--- config.mk ---
export PLATFORM = ihp-sg13g2
export DESIGN_NAME = instr_fetch
export DESIGN_NICKNAME = d
export VERILOG_FILES = /design/src/rtl/if_pkg.sv /design/src/rtl/if_btfn_pred.sv /design/src/rtl/instr_fetch.sv
export SDC_FILE = /design/constraint.sdc
export NUM_CORES = 1
export LEC_CHECK = 0
export BUFFER_PORTS_ARGS = -buffer_cell sg13g2_buf_2
export CORE_MARGIN = 20
export CORE_UTILIZATION = 55
export CTS_CLUSTER_DIAMETER = 150
export DETAILED_ROUTE_END_ITERATION = 12
export GPL_TIMING_DRIVEN = 0
export PLACE_DENSITY = 0.93
export SLEW_MARGIN = 10
export SYNTH_ARGS = -nofsm -noshare
export SYNTH_HDL_FRONTEND = slang
export SYNTH_SLANG_ARGS = --single-unit
--- constraint.sdc ---
create_clock -name CLK -period 6.77 [get_ports CLK]
set_input_delay 0.677 -clock CLK [delete_from_list [all_inputs] [get_ports CLK]]
set_output_delay 0.677 -clock CLK [all_outputs]
set_load 0.01 [all_outputs]
--- src/rtl/if_pkg.sv ---
// if_pkg: shared types and constants for the instruction fetch unit.
// Contents: fetch FSM state encoding, beq/bne opcodes, default reset PC.
package if_pkg;

    typedef enum logic [2:0] {
        ST_BOOT  = 3'd0,
        ST_REQ   = 3'd1,
        ST_DRAIN = 3'd2,
        ST_VALID = 3'd3,
        ST_HALT  = 3'd4
    } if_state_e;

    localparam logic [5:0]  OPC_BEQ          = 6'h04;
    localparam logic [5:0]  OPC_BNE          = 6'h05;
    localparam logic [31:0] DEFAULT_RESET_PC = 32'h0040_0000;

endpackage

--- src/rtl/if_btfn_pred.sv ---
// if_btfn_pred: backward-taken/forward-not-taken next-PC predictor (combinational).
// Ports: instr - captured instruction word; pc - its address;
//        next_pc - branch target for backward beq/bne, otherwise pc+4.
// Instantiated by instr_fetch only when IF_BTFN_PREDICT_EN is defined.
module if_btfn_pred
    import if_pkg::*;
(
    input  logic [31:0] instr,
    input  logic [31:0] pc,
    output logic [31:0] next_pc
);

    logic [31:0] seq_pc;
    logic [31:0] br_pc;
    logic        taken;
    logic        unused_instr_bits;

    assign unused_instr_bits = ^instr[25:16];

    always_comb begin
        seq_pc  = pc + 32'd4;
        br_pc   = seq_pc + {{14{instr[15]}}, instr[15:0], 2'b00};
        // Only a negative displacement (backward branch) is predicted taken.
        taken   = (instr[31:26] == OPC_BEQ || instr[31:26] == OPC_BNE) && instr[15];
        next_pc = taken ? br_pc : seq_pc;
    end

endmodule

--- src/rtl/instr_fetch.sv ---
// instr_fetch: single-outstanding-request instruction fetch unit feeding a decode queue.
// Ports: CLK/RESET (async, active-high); SYS flush; STALL_IN decode backpressure;
//        REDIRECT_VALID/REDIRECT_PC redirect; IMEM_REQ/IMEM_ADDR/IMEM_ACK/IMEM_RDATA
//        memory handshake; Instr_OUT/Instr_PC_OUT/STALL_OUT decode-side output.
// Option: define IF_BTFN_PREDICT_EN to use the backward-branch predictor for next PC.
module instr_fetch
    import if_pkg::*;
#(
    parameter logic [31:0] RESET_PC = DEFAULT_RESET_PC
) (
    input  logic        CLK,
    input  logic        RESET,
    input  logic        SYS,
    input  logic        STALL_IN,
    input  logic        REDIRECT_VALID,
    input  logic [31:0] REDIRECT_PC,
    output logic        IMEM_REQ,
    output logic [31:0] IMEM_ADDR,
    input  logic        IMEM_ACK,
    input  logic [31:0] IMEM_RDATA,
    output logic [31:0] Instr_OUT,
    output logic [31:0] Instr_PC_OUT,
    output logic        STALL_OUT
);

    if_state_e   state_q, state_d;
    logic [31:0] addr_q, addr_d;
    logic [31:0] instr_q, instr_d;
    logic [31:0] ipc_q, ipc_d;
    logic [31:0] tgt_q, tgt_d;
    logic        req_q, req_d;
    logic        stall_q, stall_d;
    logic        sys_q, sys_d;
    logic [31:0] next_pc;
    logic [31:0] redir_pc;
    logic        in_flight;
    logic        unused_redir_lsb;

`ifdef IF_BTFN_PREDICT_EN
    if_btfn_pred u_pred (
        .instr   (instr_q),
        .pc      (ipc_q),
        .next_pc (next_pc)
    );
`else
    assign next_pc = ipc_q + 32'd4;
`endif

    assign redir_pc         = {REDIRECT_PC[31:2], 2'b00};
    assign unused_redir_lsb = ^REDIRECT_PC[1:0];
    // A request still waiting for its ack must be drained, never withdrawn.
    assign in_flight        = req_q && !IMEM_ACK;

    always_comb begin
        state_d = state_q;
        addr_d  = addr_q;
        instr_d = instr_q;
        ipc_d   = ipc_q;
        tgt_d   = tgt_q;
        req_d   = req_q;
        stall_d = stall_q;
        sys_d   = sys_q;
        if (REDIRECT_VALID) begin
            stall_d = 1'b1;
            sys_d   = 1'b0;
            if (in_flight) begin
                state_d = ST_DRAIN;
                tgt_d   = redir_pc;
            end else begin
                state_d = ST_REQ;
                addr_d  = redir_pc;
                req_d   = 1'b1;
            end
        end else if (SYS) begin
            stall_d = 1'b1;
            // sys_q marks a drain that ends in HALT instead of a refetch.
            sys_d   = in_flight;
            state_d = in_flight ? ST_DRAIN : ST_HALT;
            req_d   = in_flight;
        end else begin
            case (state_q)
                ST_BOOT: begin
                    state_d = ST_REQ;
                    req_d   = 1'b1;
                end
                ST_REQ: if (IMEM_ACK) begin
                    state_d = ST_VALID;
                    instr_d = IMEM_RDATA;
                    ipc_d   = addr_q;
                    req_d   = 1'b0;
                    stall_d = 1'b0;
                end
                ST_DRAIN: if (IMEM_ACK) begin
                    state_d = sys_q ? ST_HALT : ST_REQ;
                    addr_d  = sys_q ? addr_q : tgt_q;
                    req_d   = !sys_q;
                    sys_d   = 1'b0;
                end
                ST_VALID: if (!STALL_IN) begin
                    state_d = ST_REQ;
                    addr_d  = next_pc;
                    req_d   = 1'b1;
                    stall_d = 1'b1;
                end
                default: ;
            endcase
        end
    end

    always_ff @(posedge CLK or posedge RESET) begin
        if (RESET) begin
            state_q <= ST_BOOT;
            addr_q  <= RESET_PC;
            instr_q <= '0;
            ipc_q   <= '0;
            tgt_q   <= '0;
            req_q   <= 1'b0;
            stall_q <= 1'b1;
            sys_q   <= 1'b0;
        end else begin
            state_q <= state_d;
            addr_q  <= addr_d;
            instr_q <= instr_d;
            ipc_q   <= ipc_d;
            tgt_q   <= tgt_d;
            req_q   <= req_d;
            stall_q <= stall_d;
            sys_q   <= sys_d;
        end
    end

    assign IMEM_REQ     = req_q;
    assign IMEM_ADDR    = addr_q;
    assign Instr_OUT    = instr_q;
    assign Instr_PC_OUT = ipc_q;
    assign STALL_OUT    = stall_q;

endmodule

==> flow_metrics.py, run 1 <==
metrics = {
    "outcome": {
        "status": "finished, violations left",
        "violations": "fanout limit",
    },
    "synthesis": {
        "netlist_area_mm2": 0.0117,
        "synth_comb_area_leader": "multiplexers",
        "ys_types": 34,
        "syn-num-nets": 677,
        "yosysMostFrequentCell": "dfrbpq_1",
        "ys_warn_count": 1,
        "synth_xor_area_frac": 0.0223,
        "ys.flop_type": "dfrbpq_1",
        "ys_top_cells_by_area": "dfrbpq_1, mux2_1, o21ai_1",
        "synth_common_cells": "dfrbpq_1, mux2_1, o21ai_1",
        "synth_top_area_share": 0.553,
        "ys_seq_elements": 132,
        "syn_inst": 607,
        "yosysTopAreaCell": "dfrbpq_1",
        "syn_avg_cell_area_um2": 19.3,
        "ys_seq_area_frac": 0.553,
        "synth-simple-area-share": 0.121,
        "synthMuxAreaShare": 0.141,
        "synth_compound_area_frac": 0.105,
    },
    "placement": {
        "dp_worst_setup_slack_ns": 4.12,
        "gp_congestion": 0.513,
        "io_buffers": 162,
        "place_hpwl_mm": 23.3,
    },
    "timing": {
        "finalHoldViolCount": 0,
        "period_share": 0.347,
        "fmax_ghz": 0.425,
        "grt_setup_unrepaired": "false",
        "fin_crit_ns": 2.35,
        "relSlewSlack": 0.839,
        "setup_viol": 0,
        "tns_ns": 0,
        "skew_ns": 0.00922,
        "slew_viol_final": 0,
        "tightestPinTransition_ns": 0.403,
        "setup_slack_ns": 4.42,
        "hold_slack_ns": 0.305,
        "drv_fanout": 1,
    },
    "finish": {
        "multi_input_area_mm2": 0.00456,
        "fill_cells": 737,
        "layout.nets": 947,
        "syn_to_final_growth_pct": 29.2,
        "seq_area_mm2": 0.00647,
        "drive_above_1_share": 0.267,
        "antenna_cells": 0,
    },
    "floorplan": {
        "core_region_area_mm2": 0.0203,
        "die_h_um": 186,
        "rows": 37,
        "die_x_um": 186,
        "initial_core_util": 0.575,
        "tap_cells": 0,
        "ioPinCount": 168,
        "die_area_mm2": 0.0345,
    },
    "cts": {
        "post_cts_resized": 0,
        "cts_made_buffers": 49,
        "clk_latency_ns": 0.37,
        "clk_pin_slew_ns": 0.03,
        "h-tree-depth": 5,
        "cts_tree": "built",
        "clock-root-buffer": "buf_8",
        "cts.sinks": 132,
        "clock_path_buffers": 3,
        "ctsHoldBuffers": 0,
        "cts_setup_buffers": 0,
    },
    "grt": {
        "grt_pass1_wl_mm": 47.6,
        "grt-ovfl-total": 0,
        "grt_antenna_before_repair": 0,
        "grt_pass1_vias": 6024,
        "metal3_usage": 0.193,
        "gr-usage-metal4": 0.0177,
        "track_usage": 0.126,
        "grt.busiest_layer": "Metal2",
        "grt_max_degree": 17,
        "metal2_usage": 0.310,
    },
    "critical_path": {
        "worstPathCellList": "buf_2 -> buf_1 -> inv_1 -> buf_1 -> nor2_1 -> a21o_1 -> buf_4 -> buf_1 -> buf_2 -> buf_1 -> mux2_1 -> o21ai_1",
        "crit_required_ns": 7.00,
        "cpPeakStageDelay_ns": 0.27,
        "critPathBufInv": 8,
        "startpoint_type": "primary input",
        "cp-end-kind": "flip-flop",
        "critPathKind": "in2reg",
        "path_delay_family": "buffers and inverters",
        "cpMostUsedCell": "buf_1",
        "crit_arrival_ns": 2.58,
        "crit_fanout": 8,
        "cp_slowest_cell": "buf_1",
    },
    "routing": {
        "wl_mm": 32.9,
        "drtIter0Drc": 566,
        "wl_per_cell_um": 37.4,
        "num_vias": 6088,
        "detail-route-antenna-nets": 0,
        "drt-pass1-iter-count": 5,
        "drc": 0,
        "viasPerCell": 6.93,
    },
    "pwr": {
        "p_leak_uw": 0.479,
        "power.density_mw_per_mm2": 197,
        "ir_drop_uv": 2570,
    },
    "hold_path": {
        "hp-class": "reg2reg",
    },
    "run": {
        "maxCapViolCount": 0,
    },
}
cells in the final DEF, fill, tap and decap left out, drive strengths merged, types with 7 or more instances in the layout:
master    n
a21oi    34
a221oi    7
a22oi    25
buf     312
dfrbpq  132
inv      50
mux2     91
nand2    46
nand3    10
nand4    16
nor2     17
nor2b    23
o21ai    55
xnor2    11
xor2      7
state kept, by name, indices dropped and copies added (netlist names):
register and count:
IMEM_REQ 1, state_q 3, STALL_OUT 1, tgt_q 30, Instr_PC_OUT 32, Instr_OUT 32, sys_q 1, IMEM_ADDR 32
kinds of logic (layout without fill, tap and decap cells):
| kind of cell | after synthesis | in the layout |
|---|---|---|
| and+or+nand+nor | 151 | 151 |
| AOI/OAI and AO/OA | 125 | 125 |
| buffers and inverters | 90 | 362 |
| muxes | 91 | 91 |
| DFF | 132 | 132 |
| xor gates and xnor gates | 18 | 18 |
metrics by stage:
stage	instance area, um^2	util	std cells	power (uW)
6_report	15100	0.743	879	2980
5_1_grt	15100	0.743	879	3060
4_1_cts	15100	0.743	879	2970
3_5_place_dp	13600	0.668	826	1950
3_3_place_gp	13200	0.647	769	1930
2_1_floorplan	11700	-	607	1700
area by class of cell:
type | count | share of cell area
flip-flops and latches | 132 | 0.428
multi-input cells | 385 | 0.302
repair buffers | 219 | 0.125
clock buffers | 49 | 0.0996
plain buffers | 44 | 0.0276
inverters | 46 | 0.0166
clock inverters | 4 | 0.00144
worst min-delay path: cells and delay by family (launching register included):
family | cells | cell delay, ns
AND/OR/NAND/NOR | 1 | 0.04
flip-flops | 1 | 0.19
AO/OA/AOI/OAI | 1 | 0.04
metal layers:
layer / vias up / wire length (um)
Metal5: - / 64
Metal4: 18 / 3340
Metal3: 433 / 14500
Metal2: 2857 / 15000
Metal1: 2780 / -
where the power goes:
part | internal [uW] | total [uW] | switching (uW)
combinational | 256 | 525 | 269
clock | 701 | 1000 | 302
sequential | 1330 | 1450 | 119
path summary, 6_finish.rpt:
kind                                        startpoint                           to  slack, ns  cells past startpoint
min reg2reg                Instr_PC_OUT[0]$_DFFE_PP0P_  Instr_PC_OUT[0]$_DFFE_PP0P_       0.30                      2
min in group asynchronous                        RESET        tgt_q[24]$_DFFE_PP0P_       0.88                      4
min                        Instr_PC_OUT[0]$_DFFE_PP0P_  Instr_PC_OUT[0]$_DFFE_PP0P_       0.30                      2
max in group asynchronous                        RESET        tgt_q[20]$_DFFE_PP0P_       5.43                      5
max                                     REDIRECT_VALID    IMEM_ADDR[19]$_DFFE_PP0P_       4.42                     12
max reg2reg                     state_q[0]$_DFFE_PP0P_    IMEM_ADDR[17]$_DFFE_PP0P_       4.64                     11
Power figures use the tool's default switching activity.
==> run 2, diff against run 1 <==
- CORE_UTILIZATION: 55 -> 54
- PLACE_DENSITY: 0.93 -> 0.92
- clock period: 6.77 -> 2.35 ns (I/O delays scaled with it)
==> run 2 against run 1 <==
The flow still finishes with violations (fanout limit). Clock-buffer cell count stayed put. Global-route usage increased by 0.35 points. Flip-flop and latch count did not move. Clock power grew to 2.9 times the previous value. Cell count grew 0.23%. Worst setup slack got worse by 4.3 ns. Sequential power rose to 2.9 times the previous value. Critical path depth is 1 lower. Core utilization decreased by 2.6 points. Critical path type is now reg2reg.
==> flow_metrics.py, run 2 (synthesis results as in run 1) <==
metrics = {
    "timing": {
        "slew_viol_final": 0,
        "skew_ns": 0.0109,
        "fmax_ghz": 0.448,
        "tightestPinTransition_ns": 0.397,
        "tns_ns": 0,
        "hold_slack_ns": 0.0615,
        "grt_setup_unrepaired": "false",
        "finalHoldViolCount": 0,
        "drv_fanout": 1,
        "relSlewSlack": 0.842,
        "period_share": 0.949,
        "setup_viol": 0,
        "fin_crit_ns": 2.23,
    },
    "hold_path": {
        "hp-class": "in2reg",
    },
    "grt": {
        "grt_antenna_before_repair": 0,
        "track_usage": 0.130,
        "grt_max_degree": 17,
        "grt_pass1_wl_mm": 49.3,
        "grt-ovfl-total": 0,
        "grt_pass1_vias": 6249,
    },
    "finish": {
        "antenna_cells": 0,
        "syn_to_final_growth_pct": 29.3,
        "layout.nets": 949,
        "final_cell_mix": "buf_2, dfrbpq_1, mux2_1",
        "layout_commonest_cell": "buf_2",
        "drive_above_1_share": 0.268,
        "fill_cells": 812,
    },
    "cts": {
        "clock-root-buffer": "buf_8",
        "cts_made_buffers": 49,
        "h-tree-depth": 5,
        "clk_latency_ns": 0.37,
        "cts_tree": "built",
        "cts_setup_buffers": 0,
        "clk_pin_slew_ns": 0.03,
        "post_cts_resized": 0,
        "clock_path_buffers": 3,
        "ctsHoldBuffers": 0,
        "cts.sinks": 132,
    },
    "critical_path": {
        "reg2reg_slack_ns": 0.12,
        "r2r_end": "IMEM_ADDR[22]$_DFFE_PP1P_",
        "crit_arrival_ns": 2.42,
        "cpPeakStageDelay_ns": 0.27,
        "cp-end-kind": "flip-flop",
        "crit_start": "state_q[1]$_DFFE_PP0P_",
        "endpoint": "IMEM_ADDR[22]$_DFFE_PP1P_",
        "timing.rr.start": "state_q[1]$_DFFE_PP0P_",
        "critPathKind": "reg2reg",
        "worstRegToRegCells": 11,
        "cp_slowest_cell": "buf_1",
        "path_delay_family": "buffers and inverters",
        "crit_required_ns": 2.54,
        "startpoint_type": "flip-flop",
        "crit_fanout": 8,
        "worstPathCellList": "buf_2 -> buf_1 -> nor2b_2 -> and3_1 -> a21o_1 -> buf_4 -> buf_1 -> buf_2 -> buf_1 -> nand2_1 -> o21ai_1",
        "cpMostUsedCell": "buf_1",
        "cp_num_cells": 11,
        "critPathBufInv": 6,
    },
    "floorplan": {
        "initial_core_util": 0.554,
        "core_region_area_mm2": 0.0211,
        "die_h_um": 187,
        "die_x_um": 187,
        "ioPinCount": 168,
        "die_area_mm2": 0.0350,
        "rows": 38,
        "tap_cells": 0,
    },
    "run": {
        "maxCapViolCount": 0,
    },
    "placement": {
        "io_buffers": 162,
        "place_hpwl_mm": 23.7,
        "gp_congestion": 0.510,
    },
    "routing": {
        "drc": 0,
        "drtIter0Drc": 551,
        "drt-pass1-iter-count": 5,
        "wl_mm": 34.2,
        "metal2_length_mm": 15.2,
        "num_vias": 6257,
        "wl_per_cell_um": 38.9,
        "viasPerCell": 7.10,
        "metal3_length_mm": 14.4,
        "metal4_length_mm": 4.49,
        "detail-route-antenna-nets": 0,
    },
    "pwr": {
        "power.density_mw_per_mm2": 571,
        "finalPower_uw": 8630,
        "ir_drop_uv": 15000,
        "p_leak_uw": 0.523,
    },
    "outcome": {
        "violations": "fanout limit",
        "status": "finished, violations left",
    },
}
==> run 2: cell count changes in the layout (fill, tap and decap cells not counted) <==
cell and change:
buf_1 +2, inv_1 -1, inv_2 +1
==> run 2: how the worst min path moves through the flow <==
| stage | startpoint | to | slack, ns | cells past startpoint |
|---|---|---|---|---|
| after CTS | IMEM_RDATA[6] | Instr_OUT[6]$_DFFE_PP0P_ | 0.04 | 2 |
| after detailed placement | IMEM_ADDR[22]$_DFFE_PP1P_ | Instr_PC_OUT[22]$_DFFE_PP0P_ | 0.28 | 1 |
| after global placement | tgt_q[25]$_DFFE_PP0P_ | tgt_q[25]$_DFFE_PP0P_ | 0.28 | 2 |
| after floorplan | IMEM_ADDR[22]$_DFFE_PP1P_ | Instr_PC_OUT[22]$_DFFE_PP0P_ | 0.27 | 1 |
| after global routing | IMEM_RDATA[22] | Instr_OUT[22]$_DFFE_PP0P_ | 0.03 | 2 |
| final | IMEM_RDATA[6] | Instr_OUT[6]$_DFFE_PP0P_ | 0.06 | 2 |
==> run 2: stage by stage <==
stage / worst slack, ns / instances / util / cell area (um^2)
after floorplan: 0.753 / 607 / - / 11700
after global placement: 0.234 / 769 / 0.624 / 13200
after detailed placement: 0.164 / 828 / 0.644 / 13600
after CTS: 0.158 / 881 / 0.717 / 15100
after global routing: 0.0216 / 881 / 0.717 / 15100
final: 0.119 / 881 / 0.717 / 15100
==> run 2: final cells by class <==
| type | instances | area [um^2] | area share |
|---|---|---|---|
| clock buffer | 49 | 1500 | 0.0995 |
| multi-input combinational | 385 | 4560 | 0.302 |
| buffer | 44 | 417 | 0.0276 |
| clock inverter | 4 | 21.8 | 0.00144 |
| inverter | 46 | 252 | 0.0167 |
| sequential | 132 | 6470 | 0.428 |
| timing repair buffer | 221 | 1900 | 0.126 |
==> run 2: layer usage <==
metal	share of wire	global-route usage
Metal5	0.0034	0
Metal4	0.13	0.0357
Metal3	0.42	0.190
Metal2	0.44	0.311
==> run 2: report_power, final <==
part / switching (uW) / internal (uW) / total, uW
Combinational: 800 / 739 / 1540
Clock: 888 / 2020 / 2910
Sequential: 345 / 3830 / 4180
